The PDK used here is ASAP7 with modified .lib files: the timing, capacitance and power values were changed, while the .lef, .gds and wire RC files are unchanged. All results below are for the modified .lib, and differ from what the original PDK gives.

--- src/rtl/rdsplit32.sv ---
// rdsplit32: captures a 32-bit register value on a load strobe and streams it
// out as two 16-bit halves over a valid/ready handshake. Both halves come from
// the same captured value, so the 32-bit read is atomic even when the source
// register changes between the two transfers.
module rdsplit32 #(
  parameter bit HI_FIRST = 1'b1  // 1: bits 31:16 go out first, 0: bits 15:0 first
) (
  input  logic        clk,
  input  logic        resetl,
  input  logic [31:0] d,
  input  logic        ld,
  output logic        busy,
  output logic [15:0] dout,
  output logic        dvalid,
  input  logic        dready,
  output logic        dlast,
  input  logic        flush
);

  typedef enum logic [1:0] {
    IDLE   = 2'd0,
    FIRST  = 2'd1,
    SECOND = 2'd2
  } state_t;

  state_t      state_q, state_d;
  logic [31:0] snap_q, snap_d;
  logic [15:0] dout_q, dout_d;
  logic        dvalid_q, dvalid_d;
  logic        dlast_q, dlast_d;

  // Half presented first, in bus order.
  function automatic logic [15:0] first_half(input logic [31:0] v);
    return HI_FIRST ? v[31:16] : v[15:0];
  endfunction

  // Half presented second, in bus order.
  function automatic logic [15:0] second_half(input logic [31:0] v);
    return HI_FIRST ? v[15:0] : v[31:16];
  endfunction

  // Next-state and registered-output logic. The output registers are loaded
  // with the value belonging to the state being entered, so dout/dvalid/dlast
  // are glitch-free flops and the first half appears one cycle after ld.
  always_comb begin
    state_d  = state_q;
    snap_d   = snap_q;
    dout_d   = dout_q;
    dvalid_d = dvalid_q;
    dlast_d  = dlast_q;

    if (flush) begin
      // Abort wins over everything; the held snapshot is simply abandoned.
      state_d  = IDLE;
      dvalid_d = 1'b0;
      dlast_d  = 1'b0;
    end else begin
      case (state_q)
        IDLE: begin
          if (ld) begin
            snap_d   = d;
            state_d  = FIRST;
            dout_d   = first_half(d);
            dvalid_d = 1'b1;
            dlast_d  = 1'b0;
          end
        end
        FIRST: begin
          // ld is ignored here; the requester sees busy and retries.
          if (dready) begin
            state_d = SECOND;
            dout_d  = second_half(snap_q);
            dlast_d = 1'b1;
          end
        end
        SECOND: begin
          if (dready) begin
            if (ld) begin
              // Back-to-back: the next snapshot starts with no idle cycle.
              snap_d   = d;
              state_d  = FIRST;
              dout_d   = first_half(d);
              dvalid_d = 1'b1;
              dlast_d  = 1'b0;
            end else begin
              state_d  = IDLE;
              dvalid_d = 1'b0;
              dlast_d  = 1'b0;
            end
          end
        end
        default: begin
          state_d  = IDLE;
          dvalid_d = 1'b0;
          dlast_d  = 1'b0;
        end
      endcase
    end
  end

  // State, snapshot and output registers with asynchronous active-low reset.
  always_ff @(posedge clk or negedge resetl) begin
    if (!resetl) begin
      state_q  <= IDLE;
      snap_q   <= 32'd0;
      dout_q   <= 16'd0;
      dvalid_q <= 1'b0;
      dlast_q  <= 1'b0;
    end else begin
      state_q  <= state_d;
      snap_q   <= snap_d;
      dout_q   <= dout_d;
      dvalid_q <= dvalid_d;
      dlast_q  <= dlast_d;
    end
  end

  assign busy   = (state_q != IDLE);
  assign dout   = dout_q;
  assign dvalid = dvalid_q;
  assign dlast  = dlast_q;

endmodule

--- config.mk ---
export PLATFORM = asap7
export DESIGN_NAME = rdsplit32
export DESIGN_NICKNAME = d
export VERILOG_FILES = /design/src/rtl/rdsplit32.sv
export SDC_FILE = /design/constraint.sdc
export NUM_CORES = 1
export LEC_CHECK = 0
export BC_NLDM_LIB_FILES = /design/modified/asap7sc7p5t_AO_RVT_FF_nldm_211120.lib /design/modified/asap7sc7p5t_INVBUF_RVT_FF_nldm_220122.lib /design/modified/asap7sc7p5t_OA_RVT_FF_nldm_211120.lib /design/modified/asap7sc7p5t_SIMPLE_RVT_FF_nldm_211120.lib /design/modified/asap7sc7p5t_SEQ_RVT_FF_nldm_220123.lib
export BUFFER_PORTS_ARGS = -buffer_cell BUFx4_ASAP7_75t_R
export CORE_MARGIN = 0.5
export CORE_UTILIZATION = 35
export CORNER = BC
export CTS_CLUSTER_DIAMETER = 40
export DETAILED_ROUTE_END_ITERATION = 10
export PLACE_DENSITY = 0.61
export SLEW_MARGIN = 20
export SYNTH_ARGS = -nofsm -noshare
export SYNTH_HDL_FRONTEND = slang
export SYNTH_SLANG_ARGS = --single-unit
--- constraint.sdc ---
# times in ps, capacitances in fF
create_clock -name clk -period 310 [get_ports clk]
set_clock_uncertainty 10 [all_clocks]
set_input_delay 15.5 -clock clk [delete_from_list [all_inputs] [get_ports clk]]
set_output_delay 15.5 -clock clk [all_outputs]
set_load 2 [all_outputs]
--- asap7_excerpts/config.mk ---
# Excerpt of asap7/config.mk
# A value set with ?= is a default, which the design's own settings replace.
export DONT_USE_CELLS          = *x1p*_ASAP7* *xp*_ASAP7*
export DONT_USE_CELLS          += SDF* ICG*
export MIN_ROUTING_LAYER       ?= M2
export MIN_CLK_ROUTING_LAYER   ?= M4
export MAX_ROUTING_LAYER       ?= M7
--- asap7_excerpts/tech.lef ---
# Excerpt of asap7/lef/asap7_tech_1x_201209.lef
LAYER M1
  TYPE ROUTING ;
  DIRECTION VERTICAL ;
  PITCH 0.036 ;
  WIDTH 0.018 ;
END M1
LAYER M2
  TYPE ROUTING ;
  DIRECTION HORIZONTAL ;
  WIDTH 0.018 ;
  PITCH 0.045 0.036 ;
END M2
LAYER M3
  TYPE ROUTING ;
  DIRECTION VERTICAL ;
  PITCH 0.036 ;
  WIDTH 0.018 ;
END M3
LAYER M4
  TYPE ROUTING ;
  DIRECTION HORIZONTAL ;
  PITCH 0.048 ;
  WIDTH 0.024 ;
END M4
LAYER M5
  TYPE ROUTING ;
  DIRECTION VERTICAL ;
  PITCH 0.048 ;
  WIDTH 0.024 ;
END M5
LAYER M6
  TYPE ROUTING ;
  DIRECTION HORIZONTAL ;
  PITCH 0.064 ;
  WIDTH 0.032 ;
END M6
LAYER M7
  TYPE ROUTING ;
  DIRECTION VERTICAL ;
  PITCH 0.064 ;
  WIDTH 0.032 ;
  TYPE ROUTING ;
  DIRECTION VERTICAL ;
END M7
# Excerpt of asap7/lef/asap7sc7p5t_28_R_1x_220121a.lef
SITE asap7sc7p5t
  CLASS CORE ;
  SIZE 0.054 BY 0.270 ;
END asap7sc7p5t
--- asap7_excerpts/setRC.tcl ---
# Excerpt of asap7/setRC.tcl
# Resistance in kohm and capacitance in fF, per um of wire. Final timing uses extracted values instead.
set_layer_rc -layer M2 -resistance 4.62311E-02 -capacitance 1.84542E-01
set_layer_rc -layer M3 -resistance 3.63251E-02 -capacitance 1.53955E-01
set_layer_rc -layer M4 -resistance 2.03083E-02 -capacitance 1.89434E-01
set_layer_rc -layer M5 -resistance 1.93005E-02 -capacitance 1.71593E-01
set_layer_rc -layer M6 -resistance 1.18619E-02 -capacitance 1.76146E-01
set_layer_rc -layer M7 -resistance 1.25311E-02 -capacitance 1.47030E-01
set_wire_rc -signal -resistance 3.23151E-02 -capacitance 1.73323E-01
set_wire_rc -clock -resistance 5.13971E-02 -capacitance 1.44549E-01
--- asap7_excerpts/modified/cells.lib ---
/* modified .lib: these are not the original PDK's values */
/* Excerpt of the modified library that the flow read. It holds, for a selection of cell families,
   the type with the most total area after synthesis of run 1. It also covers part of the worst
   setup path after synthesis of run 1. Some of that path's arcs have their delay table, with only
   the index points near the path's slews and loads. Further tables are examples, with their first
   few index points only. Units and nominal conditions, the same in each file, are given once. Other
   cells, attributes and tables are omitted. */
/* /design/modified/asap7sc7p5t_AO_RVT_FF_nldm_211120.lib (modified) */
library (asap7sc7p5t_AO_RVT_FF_nldm_211120) {
  delay_model : table_lookup;
  capacitive_load_unit (1,ff);
  leakage_power_unit : "1pW";
  time_unit : "1ps";
  voltage_unit : "1V";
  nom_voltage : 0.77;
  lu_table_template (delay_template_7x7_x1) {
    variable_1 : input_net_transition;
    variable_2 : total_output_net_capacitance;
  }
  power_lut_template (power_template_7x7_x1) {
    variable_1 : input_transition_time;
    variable_2 : total_output_net_capacitance;
  }
  cell (AO221x1_ASAP7_75t_R) {
    area : 0.1458;
    leakage_power () {
      value : 31.0536;
    }
    pin (Y) {
      direction : output;
      function : "(A1 * A2) + (B1 * B2) + (C)";
      internal_power () {
        related_pin : "C";
        when : "(!A1 * !A2 * !B1 * !B2)";
        rise_power (power_template_7x7_x1) {
          index_1 ("5, 10");
          index_2 ("0.72, 1.44");
          values ( \
            "0.163512, 0.170062", \
            "0.158715, 0.164959" \
          );
        }
      }
    }
    pin (A1) {
      direction : input;
      capacitance : 0.477202;
    }
    pin (A2) {
      direction : input;
      capacitance : 0.446093;
    }
    pin (B1) {
      direction : input;
      capacitance : 0.519096;
    }
    pin (B2) {
      direction : input;
      capacitance : 0.489203;
    }
    pin (C) {
      direction : input;
      capacitance : 0.486315;
    }
  }
  cell (AOI21x1_ASAP7_75t_R) {
    area : 0.11664;
    pin (Y) {
      direction : output;
      function : "(!A1 * !B) + (!A2 * !B)";
      timing () {
        related_pin : "A1";
        timing_sense : negative_unate;
        timing_type : combinational;
        cell_rise (delay_template_7x7_x1) {
          index_1 ("5, 10");
          index_2 ("2.88, 5.76");
          values ( \
            "22.7237, 35.877", \
            "24.734, 37.9637" \
          );
        }
      }
    }
    pin (A1) {
      direction : input;
      capacitance : 1.12821;
    }
    pin (A2) {
      direction : input;
      capacitance : 0.991691;
    }
    pin (B) {
      direction : input;
      capacitance : 1.12987;
    }
  }
}
/* /design/modified/asap7sc7p5t_INVBUF_RVT_FF_nldm_220122.lib (modified) */
library (asap7sc7p5t_INVBUF_RVT_FF_nldm_211120) {
  lu_table_template (delay_template_7x7_x1) {
    variable_1 : input_net_transition;
    variable_2 : total_output_net_capacitance;
  }
  cell (BUFx12f_ASAP7_75t_R) {
    area : 0.26244;
    pin (Y) {
      direction : output;
      function : "A";
      timing () {
        related_pin : "A";
        timing_sense : positive_unate;
        timing_type : combinational;
        cell_rise (delay_template_7x7_x1) {
          index_1 ("10, 20, 40");
          index_2 ("11.52, 23.04");
          values ( \
            "15.7512, 19.0918", \
            "18.3612, 21.7159", \
            "21.94, 25.3514" \
          );
        }
      }
    }
    pin (A) {
      direction : input;
      capacitance : 2.60175;
    }
  }
  cell (BUFx2_ASAP7_75t_R) {
    area : 0.0729;
    leakage_power () {
      value : 62.6246;
    }
    pin (Y) {
      direction : output;
      function : "A";
    }
    pin (A) {
      direction : input;
      capacitance : 0.577042;
    }
  }
  cell (INVx1_ASAP7_75t_R) {
    area : 0.04374;
    leakage_power () {
      value : 14.6773;
    }
    pin (Y) {
      direction : output;
      function : "!A";
    }
    pin (A) {
      direction : input;
      capacitance : 0.806785;
    }
  }
  cell (INVx8_ASAP7_75t_R) {
    area : 0.1458;
    pin (Y) {
      direction : output;
      function : "!A";
      timing () {
        related_pin : "A";
        timing_sense : negative_unate;
        timing_type : combinational;
        cell_fall (delay_template_7x7_x1) {
          index_1 ("10, 20, 40");
          index_2 ("5.76, 11.52");
          values ( \
            "9.78381, 13.3002", \
            "12.174, 16.7409", \
            "15.02, 21.2937" \
          );
        }
      }
    }
    pin (A) {
      direction : input;
      capacitance : 6.04324;
    }
  }
}
/* /design/modified/asap7sc7p5t_OA_RVT_FF_nldm_211120.lib (modified) */
library (asap7sc7p5t_OA_RVT_FF_nldm_211120) {
  lu_table_template (delay_template_7x7_x1) {
    variable_1 : input_net_transition;
    variable_2 : total_output_net_capacitance;
  }
  power_lut_template (power_template_7x7_x1) {
    variable_1 : input_transition_time;
    variable_2 : total_output_net_capacitance;
  }
  cell (OA21x2_ASAP7_75t_R) {
    area : 0.10206;
    leakage_power () {
      value : 88.7947;
    }
    pin (Y) {
      direction : output;
      function : "(A1 * B) + (A2 * B)";
      timing () {
        related_pin : "A2";
        timing_sense : positive_unate;
        timing_type : combinational;
        cell_rise (delay_template_7x7_x1) {
          index_1 ("10, 20");
          index_2 ("1.44, 2.88, 5.76");
          values ( \
            "23.8933, 27.5495, 33.8367", \
            "27.8191, 31.4657, 37.7558" \
          );
        }
      }
      internal_power () {
        related_pin : "B";
        when : "(!A1 * A2)";
        rise_power (power_template_7x7_x1) {
          index_1 ("5, 10, 20");
          index_2 ("1.44, 2.88");
          values ( \
            "0.28743, 0.300732", \
            "0.27962, 0.292039", \
            "0.273324, 0.282211" \
          );
        }
      }
    }
    pin (A1) {
      direction : input;
      capacitance : 0.69256;
    }
    pin (A2) {
      direction : input;
      capacitance : 0.726309;
    }
    pin (B) {
      direction : input;
      capacitance : 0.71268;
    }
  }
}
/* /design/modified/asap7sc7p5t_SIMPLE_RVT_FF_nldm_211120.lib (modified) */
library (asap7sc7p5t_SIMPLE_RVT_FF_nldm_250407) {
  lu_table_template (delay_template_7x7) {
    variable_1 : input_net_transition;
    variable_2 : total_output_net_capacitance;
  }
  cell (NAND2x1_ASAP7_75t_R) {
    area : 0.08748;
    cell_leakage_power : 41.623;
    leakage_power () {
      value : 41.623;
    }
    pin (Y) {
      direction : output;
      function : "(!A) + (!B)";
      timing () {
        related_pin : "A";
        timing_sense : negative_unate;
        timing_type : combinational;
        cell_rise (delay_template_7x7) {
          index_1 ("5, 10");
          index_2 ("0.72, 1.44");
          values ( \
            "10.6243, 13.3674", \
            "12.8698, 15.6292" \
          );
        }
      }
    }
    pin (A) {
      direction : input;
      capacitance : 1.00345;
    }
    pin (B) {
      direction : input;
      capacitance : 1.00491;
    }
  }
  cell (NOR2x1_ASAP7_75t_R) {
    area : 0.08748;
    cell_leakage_power : 16.973;
    leakage_power () {
      value : 16.973;
    }
    pin (Y) {
      direction : output;
      function : "(!A * !B)";
      timing () {
        related_pin : "A";
        timing_sense : negative_unate;
        timing_type : combinational;
        cell_rise (delay_template_7x7) {
          index_1 ("5, 10");
          index_2 ("0.72, 1.44, 2.88");
          values ( \
            "7.00172, 8.95111, 12.7639", \
            "8.25938, 10.271, 14.1028" \
          );
        }
      }
    }
    pin (A) {
      direction : input;
      capacitance : 0.958707;
    }
    pin (B) {
      direction : input;
      capacitance : 0.971687;
    }
  }
  cell (OR3x1_ASAP7_75t_R) {
    area : 0.08748;
    cell_leakage_power : 36.4034;
    leakage_power () {
      value : 36.4034;
    }
    pin (Y) {
      direction : output;
      function : "(A) + (B) + (C)";
      timing () {
        related_pin : "B";
        timing_sense : positive_unate;
        timing_type : combinational;
        cell_fall (delay_template_7x7) {
          index_1 ("10, 20, 40");
          index_2 ("0.72, 1.44, 2.88");
          values ( \
            "20.883, 23.5176, 27.8983", \
            "23.149, 25.7814, 30.1715", \
            "26.7671, 29.4861, 34.02" \
          );
        }
      }
    }
    pin (A) {
      direction : input;
      capacitance : 0.588326;
    }
    pin (B) {
      direction : input;
      capacitance : 0.551868;
    }
    pin (C) {
      direction : input;
      capacitance : 0.581641;
    }
  }
  cell (TIEHIx1_ASAP7_75t_R) {
    area : 0.04374;
    cell_leakage_power : 0.371884;
    leakage_power () {
      value : 0.371884;
    }
    pin (H) {
      direction : output;
      function : "1";
    }
  }
}
/* /design/modified/asap7sc7p5t_SEQ_RVT_FF_nldm_220123.lib (modified) */
library (asap7sc7p5t_SEQ_RVT_FF_nldm_220123) {
  lu_table_template (delay_template_7x7) {
    variable_1 : input_net_transition;
    variable_2 : total_output_net_capacitance;
  }
  power_lut_template (passive_power_template_7x1) {
    variable_1 : input_transition_time;
  }
  cell (DFFASRHQNx1_ASAP7_75t_R) {
    area : 0.37908;
    leakage_power () {
      value : 125.843;
    }
    pin (QN) {
      direction : output;
      function : "IQN";
      timing () {
        related_pin : "CLK";
        timing_sense : non_unate;
        timing_type : rising_edge;
        cell_rise (delay_template_7x7) {
          index_1 ("5, 10");
          index_2 ("1.44, 2.88");
          values ( \
            "53.8328, 61.5862", \
            "55.8613, 63.6184" \
          );
        }
      }
    }
    pin (CLK) {
      direction : input;
      capacitance : 0.472963;
      internal_power () {
        when : "(!D * !RESETN * !SETN * !QN)";
        rise_power (passive_power_template_7x1) {
          index_1 ("5, 10, 20");
          values ( \
            "0.41478, 0.408778, 0.402965" \
          );
        }
      }
    }
    pin (D) {
      direction : input;
      capacitance : 0.586023;
    }
    pin (RESETN) {
      direction : input;
      capacitance : 0.754734;
    }
    pin (SETN) {
      direction : input;
      capacitance : 1.09459;
    }
    ff (IQN,IQNN) {
      clear : "!SETN";
      clocked_on : "CLK";
      next_state : "!D";
      preset : "!RESETN";
    }
  }
}
Results with the modified .lib:
### Word-level counts from Yosys, hierarchy flattened

Index checks and enable logic that the tools add are counted.

* eq/ne operators: 8
* muxes and demuxes: 23
* bitwise operators: 1
* reduce and logical (&&, ||, !) cells: 8

Operators with widths (number)
* $mux 32: 2
* $pmux 32 s2: 1
* $mux 16: 3
* $pmux 16 s3: 1
* $mux 1: 9
* $ne 3x3->1 const B: 3
* $reduce_and 3->1: 3
* $mux 2: 4
* $ne 2x2->1 const B: 3
* $pmux 1 s3: 2
* $pmux 2 s3: 1
* $reduce_and 4->1: 1
* $reduce_bool 2->1: 2
* $reduce_bool 3->1: 1
* $eq 2x1->1 const B: 1
* $eq 2x2->1 const B: 1
* $logic_not 2->1: 1
* $not 1->1: 1

* flip-flop bits (word level): 52
* input bits: 37
* logic and storage cells: 45

### Depth between registers and ports, before layout

Gate-level depths: netlist of run 1.

* depth after elaboration: 4
* mapped depth: 7
* mapped depth without buffers: 4

### Worst setup path before layout of run 1

No wires, ideal clock.

* kind: reg-to-reg
* from: register state_q[1]
* to: register dout_q[0] (netlist: dout[0])
* arrival: 213.8 ps
* slack: 66.3 ps
* stages on the path, launching flop included: 8
* buffers on the path: 3
* clock period less this slack: 243.7 ps
* cells stage by stage: DFFASRHQNx1 > BUFx12f > INVx8 > OR3x1 > BUFx6f > AOI21x1 > BUFx6f > OA21x2

* cells in the longest elaborated chain, start to end: 3
* elaborated cells between the ends (all ways): 8

Ends and longest elaborated chain
* start: declaration: RTL line 26 `state_t state_q, state_d;`
* start signal: assignment: RTL line 110 `state_q <= state_d;`
* $eq 2x1->1, or another cell as far along: RTL line 58 `case (state_q)`
* $ne 2x2->1 (no source line) or $reduce_bool 3->1 (tied branches)
* $reduce_and 4->1 (no source line)
* end signal: assignment: RTL line 112 `dout_q <= dout_d;`
* end: declaration: RTL line 28 `logic [15:0] dout_q, dout_d;`

Parallel ways exist; a longest one is shown, timed or not.
A chain may end at the register's enable or synchronous reset.

### Worst setup path after layout of run 1

* from: register state_q[1]
* to: register dout_q[14] (netlist: dout[14])

The elaborated chain is that of the path after synthesis.

### The excerpt's cells in the synthesized netlist of run 1

Cells by type
* DFFASRHQNx1: number 35, area of all instances 13.268 sq um
* OA21x2: number 32, area of all instances 3.266 sq um
* AO221x1: number 16, area of all instances 2.333 sq um
* NAND2x1: number 20, area of all instances 1.750 sq um
* OR3x1: number 18, area of all instances 1.575 sq um
* INVx1: number 35, area of all instances 1.531 sq um
* BUFx2: number 13, area of all instances 0.948 sq um
* AOI21x1: number 3, area of all instances 0.350 sq um
* BUFx12f: number 1, area of all instances 0.262 sq um
* INVx8: number 1, area of all instances 0.146 sq um
* NOR2x1: number 1, area of all instances 0.087 sq um
* TIEHIx1: number 1, area of all instances 0.044 sq um
* types not in the excerpt (4): number 24, area of all instances 2.304 sq um
* all cells: number 200, area of all instances 27.862 sq um

### Cell delays on the worst setup path before layout of run 1

No wires, ideal clock.

* kind: reg-to-reg
* launch clock arrival: 0.0 ps

Arc by arc
* DFFASRHQNx1: pins CLK->QN, edges rise->rise, input transition 0.0 ps, output load 2.60 fF, cell delay 58.1 ps, arrival at the output 58.1 ps
* BUFx12f: pins A->Y, edges rise->rise, input transition 34.2 ps, output load 11.59 fF, cell delay 20.9 ps, arrival at the output 79.0 ps
* INVx8: pins A->Y, edges rise->fall, input transition 11.6 ps, output load 5.66 fF, cell delay 10.1 ps, arrival at the output 89.1 ps
* OR3x1: pins B->Y, edges fall->fall, input transition 11.3 ps, output load 1.33 fF, cell delay 23.4 ps, arrival at the output 112.5 ps
* BUFx6f: pins A->Y, edges fall->fall, input transition 12.6 ps, output load 5.05 fF, cell delay 16.0 ps, arrival at the output 128.5 ps
* AOI21x1: pins A1->Y, edges fall->rise, input transition 8.1 ps, output load 5.69 fF, cell delay 36.9 ps, arrival at the output 165.3 ps
* BUFx6f: pins A->Y, edges rise->rise, input transition 68.7 ps, output load 7.26 fF, cell delay 25.6 ps, arrival at the output 191.0 ps
* OA21x2: pins A2->Y, edges rise->rise, input transition 12.8 ps, output load 0.59 fF, cell delay 22.8 ps, arrival at the output 213.8 ps

* arrival: 213.8 ps
* data required time: 280.1 ps
* slack: 66.3 ps

Results with the modified .lib:
==> qor.txt, run 1 <==
Max Clk Rate - 3438 MHz
nets@finish - 358
Port Buffers - 55
Die Width - 9.922 um
largest net degree at the start of global routing - 36
post-synth top area cell - DFFASRHQNx1
DIE HEIGHT - 9.922 um
Crit Path Category - reg2reg
hold_buf cts - 36
fin crit period - 290.9 ps
antenna cells - 0
required time worst endpoint - 323 ps
Synth area leaders - DFFASRHQNx1, OA21x2, AO221x1, NAND2x1, AO21x1
Pwr per Cell Area - 14190 nW/um2
simple logic cell fraction of the synthesized area - 0.1319
#FFs+latches synth - 35
Min-Delay Path Class - in2async
max-cap viol count - 0
Seq/Total Area, Yosys - 0.4762
Residual DRC - 0
core area - 76.52 um2
Adder-Cell Fraction of Synth Area - 0
Clock transition at path regs - 23 ps
routed via count - 2153
Post-Syn Area per Cell - 0.1393 um2
Slew Viols, Final - 0
Starting Density - 0.3641
compound-gate portion of the synthesized area - 0.2763
Slew HR - 0.6113
Worst Path Arrival - 304 ps
WHS - -3.261 ps
area fraction of the dominant cell type after synthesis - 0.4762
area share of xor/xnor cells in the synthesized design - 0
share of cells above drive strength 1 - 0.4330
Max VDD drop - 2.402 mV
clock buffer depth - 2
Yosys cell types - 16
Detailed Place HPWL - 381.9 um
vias in the first global route - 2102
GRT Util Overall - 0.07042
cts repair resizes - 0
Post-Synthesis Cells - 200
H-tree levels - 2
endpoint class of the critical path - flip-flop
Via density - 5.592
Iter 0 DRT Violations - 70
Netlist Area Pre-Place - 27.86 um2
worst-path fanout max - 19
Num CTS Buffers - 5
Skew-Pair Late Insertion Delay - 39 ps
routability cong. - 0.5313
final setup vio count - 0
Routed WL per cell - 1.377 um
# fillers - 459
largest family of logic cells by synthesized area - compound AO/OA/AOI/OAI gates
drt pass-1 iters - 5
Routed WL - 530 um
total congestion overflow - 0
Clock Tree Root - BUFx2
Final ANT Viol Nets - 0
setup TNS - 0 ps
nature of the critical path startpoint - flip-flop
RSZ-0062 raised after global routing - no
final hold violation count - 2
Synth Warn # - 1
Leakage - 12.44 nW
Die Area - 98.45 um2
number of setup buffers added after CTS - 0
status - complete, but fails checks
Synth-to-Final Area Change - 40.77%
Worst-Margin Slew - 124.4 ps
first-pass GRT wire length - 893 um
clock sinks - 35
failing checks - negative hold slack
total power - 556.7 uW
CTS tree - done
Final Cycle Share - 0.9383
# rows - 32
num ports - 56
-- synth_stat cells --
master        n
OA21x2       32
TIEHIx1       1
NAND2x1      20
AO221x1      16
BUFx2        13
INVx1        35
BUFx6f        2
AOI21x1       3
OR2x2         3
AOI211x1      1
BUFx12f       1
DFFASRHQNx1  35
OR3x1        18
AO21x1       18
INVx8         1
NOR2x1        1
-- kinds of logic (layout without fill, tap and decap cells) --
| logic type | Yosys count | count (layout) |
|---|---|---|
| AO/OA/AOI/OAI | 70 | 70 |
| buffers and inverters | 52 | 139 |
| AND/OR/NAND/NOR | 42 | 42 |
| flip-flops | 35 | 35 |
| other | 1 | 35 |
-- power by group --
group / leakage [nW] / switching [mW] / internal [mW]
clock network: 0.431 / 0.0526 / 0.0555
logic: 9.19 / 0.0751 / 0.115
registers: 2.82 / 0.0172 / 0.241
total: 12.4 / 0.145 / 0.412
-- sequential cells by signal, summed over array words and instances (netlist names) --
signal,cells
snap_q,16
dvalid,1
state_q,2
dout,16
-- worst max-delay path, cell delays in order (launching register included) --
cell         delay (ps)
DFFASRHQNx1          89
INVx8                31
OR3x1                49
AO221x1              68
OA21x2               26
-- stage by stage --
stage          hold slack, ps  area (um2)  utilization  setup slack [ps]  instances
2_1_floorplan          -16.98       29.35            -             66.32        234
3_3_place_gp            11.63       35.82       0.4682             26.07        342
3_5_place_dp            11.93       35.82       0.4682             26.45        342
4_1_cts                0.6254       39.22       0.5126             21.36        385
5_1_grt                 2.696       39.22       0.5126             12.98        385
6_report               -3.261       39.22       0.5126             19.12        385
-- metal layers --
layer | up-vias | global-route usage | routed length, um
M4 | 41 | 0.01573 | 33
M6 | 0 | 0 | 0
M5 | 0 | 0.03272 | 26
M1 | 873 | - | -
M7 | - | 0 | 0
M2 | 1136 | 0.1584 | 210
M3 | 103 | 0.1382 | 259
-- layout make-up --
type,instances,area [um2],share of cell area
Sequential cell,35,13.27,0.3383
Timing Repair Buffer,96,8.733,0.2227
Tie cell,35,1.531,0.03903
Multi-Input combinational cell,112,11.37,0.2900
Inverter,36,1.677,0.04275
Clock buffer,7,0.7727,0.01970
Tap cell,64,1.866,0.04758
-- placed cells by master (no fill, tap or decap), types with 4 or more instances in the layout --
master and instances:
INVx1 35, NAND2x1 20, DFFASRHQNx1 35, BUFx4 55, AO221x1 16, AO21x1 18
BUFx3 4, OR3x1 18, TIEHIx1 35, OA21x2 32, BUFx2 41
-- worst paths after layout --
kind | start | end | slack (ps) | cells past startpoint
setup / recovery | state_q[1] | dout[14] | 19 | 4
hold / removal | resetl | snap_q[5] | -3 | 3
setup reg to reg | state_q[1] | dout[14] | 19 | 4
hold reg to reg | snap_q[2] | snap_q[2] | 59 | 2
max in group asynchronous | resetl | dout[1] | 257 | 3
min in group clk | flush | dvalid | 2 | 3
No activity file was read; power rests on OpenSTA's default activity.
==> run 2, diff against run 1 <==
--- a/config.mk
+++ b/config.mk
@@ -12,6 +12,7 @@
 export CORNER = BC
 export CTS_CLUSTER_DIAMETER = 40
 export DETAILED_ROUTE_END_ITERATION = 10
+export HOLD_SLACK_MARGIN = 3.0
 export PLACE_DENSITY = 0.61
 export SLEW_MARGIN = 20
 export SYNTH_ARGS = -nofsm -noshare
==> constraint.sdc (replaced) <==
# times in ps, capacitances in fF
create_clock -name clk -period 270 [get_ports clk]
set_clock_uncertainty 10 [all_clocks]
set_input_delay 13.5 -clock clk [delete_from_list [all_inputs] [get_ports clk]]
set_output_delay 13.5 -clock clk [all_outputs]
set_load 2 [all_outputs]
Results with the modified .lib:
==> run 2 against run 1 <==
  * The run now ends clean
  * Cell count up 1.0%
  * Maximum frequency up 15%
  * Combinational power up 16%
  * Sequential power up 15%
  * Critical path depth up 2
==> qor.txt, run 2 (synthesis gave the netlist of run 1 again) <==
Leakage - 12.57 nW (was 12.44 nW)
Finished Layout Cells - 389 (was 385)
fin crit period - 251.9 ps (was 290.9 ps)
required time worst endpoint - 282 ps (was 323 ps)
Crit Path Category - reg2reg (unchanged)
drt pass-1 iters - 4 (was 5)
Min-Delay Path Class - in2reg (was in2async)
routability cong. - 0.5445 (was 0.5313)
final setup vio count - 0 (unchanged)
total power - 602.9 uW (was 556.7 uW)
Die Area - 98.45 um2 (unchanged)
nature of the critical path startpoint - flip-flop (unchanged)
clock buffer depth - 2 (unchanged)
WHS - 6.042 ps (was -3.261 ps)
max-cap viol count - 0 (unchanged)
Crit-path slowest cell - DFFASRHQNx1 (unchanged)
Routed WL - 538 um (was 530 um)
antenna cells - 0 (unchanged)
WL M3 - 261 um (was 259 um)
worst-path fanout max - 19 (unchanged)
Via density - 5.643 (was 5.592)
Hold Crit Start - flush
vias in the first global route - 2161 (was 2102)
cts repair resizes - 0 (unchanged)
Detailed Place HPWL - 386.5 um (was 381.9 um)
CTS tree - done (unchanged)
Slew Viols, Final - 0 (unchanged)
Final Cycle Share - 0.9331 (was 0.9383)
H-tree levels - 2 (unchanged)
Synth-to-Final Area Change - 41.18% (was 40.77%)
largest net degree at the start of global routing - 36 (unchanged)
Max Clk Rate - 3969 MHz (was 3438 MHz)
Final ANT Viol Nets - 0 (unchanged)
hold depth - 3
status - finished, final reports clean (was complete, but fails checks)
CP peak stage delay - 59 ps (was 89 ps)
share of cells above drive strength 1 - 0.4400 (was 0.4330)
Clock Tree Root - BUFx2 (unchanged)
final hold violation count - 0 (was 2)
Worst Path Arrival - 264 ps (was 304 ps)
clock sinks - 35 (unchanged)
commonest non-fill, non-tap cell in the layout - BUFx4 (unchanged)
num ports - 56 (unchanged)
Skew-Pair Late Insertion Delay - 38 ps (was 39 ps)
Slew HR - 0.6644 (was 0.6113)
Num CTS Buffers - 5 (unchanged)
core area - 76.52 um2 (unchanged)
reg2reg start - state_q[1] (unchanged)
Port Buffers - 55 (unchanged)
M2 WL - 215 um (was 210 um)
DIE HEIGHT - 9.922 um (unchanged)
Max VDD drop - 2.727 mV (was 2.402 mV)
# rows - 32 (unchanged)
first-pass GRT wire length - 900 um (was 893 um)
most frequent cells in the layout - BUFx4, BUFx2, INVx1, DFFASRHQNx1, TIEHIx1 (unchanged)
placed insts - 344 (was 342)
Routed WL per cell - 1.383 um (was 1.377 um)
GRT Util Overall - 0.07069 (was 0.07042)
Clock transition at path regs - 22 ps (was 23 ps)
hold_buf cts - 39 (was 36)
nets@finish - 363 (was 358)
Worst-Margin Slew - 107.4 ps (was 124.4 ps)
Starting Density - 0.3641 (unchanged)
total congestion overflow - 0 (unchanged)
cells on worst reg2reg path - 6 (was 4)
endpoint class of the critical path - flip-flop (unchanged)
Residual DRC - 0 (unchanged)
RSZ-0062 raised after global routing - no (unchanged)
routed via count - 2195 (was 2153)
Iter 0 DRT Violations - 60 (was 70)
Pwr per Cell Area - 15330 nW/um2 (was 14190 nW/um2)
Die Width - 9.922 um (unchanged)
flop2flop setup slack - 18 ps (was 19 ps)
hold worst-path end - state_q[0]
M4 routed WL - 34 um (was 33 um)
setup TNS - 0 ps (unchanged)
R2R Path End - dout[4] (was dout[14])
number of setup buffers added after CTS - 0 (unchanged)
cells along the critical path - BUFx6f > INVx8 > OR3x1 > BUFx3 > AO221x1 > OA21x2 (was INVx8 > OR3x1 > AO221x1 > OA21x2)
[run 2: final cells by class]
class                   instances  area [um2]
clock buffers                   6      0.4374
fillers                       450       37.18
inverters                      36       1.677
multi-input cells             112       11.37
flip-flops and latches         35       13.27
well taps                      64       1.866
tie cells                      35       1.531
repair buffers                101       9.185
[run 2: critical path, delay by kind of cell (launching register included)]
kind / cells / cell delay [ps]
buffers and inverters: 3 / 69
AOI/OAI and AO/OA: 2 / 75
and+or+nand+nor: 1 / 19
DFF: 1 / 59
[run 2: metrics by stage]
step	util	area (um2)	setup slack, ps
detailed placement	0.4712	36.06	23.74
global placement	0.4712	36.06	24.56
global route	0.5141	39.34	8.921
CTS	0.5141	39.34	19.38
floorplan	-	29.35	26.32
finish	0.5141	39.34	18.07
[run 2: where the power goes]
| part | internal [mW] | switching (mW) | leakage, nW |
|---|---|---|---|
| combinational | 0.134 | 0.0864 | 9.56 |
| sequential | 0.277 | 0.0204 | 2.82 |
| clock | 0.0286 | 0.0568 | 0.188 |
| total | 0.439 | 0.164 | 12.6 |
[run 2: metal layers]
layer  track usage  share of wire
M2          0.1617           0.40
M3          0.1414           0.49
M4         0.01656          0.063
M5         0.02540          0.048
M6               0              0
M7               0              0
[run 2: worst max-delay path by stage]
stage / start / endpoint / cells past startpoint
finish: state_q[1] / dout[4] / 6
global route: state_q[1] / dout[9] / 6
CTS: state_q[1] / dout[4] / 6
detailed placement: state_q[1] / dout[4] / 6
global placement: state_q[1] / dout[14] / 6
floorplan: state_q[1] / dout[0] / 7
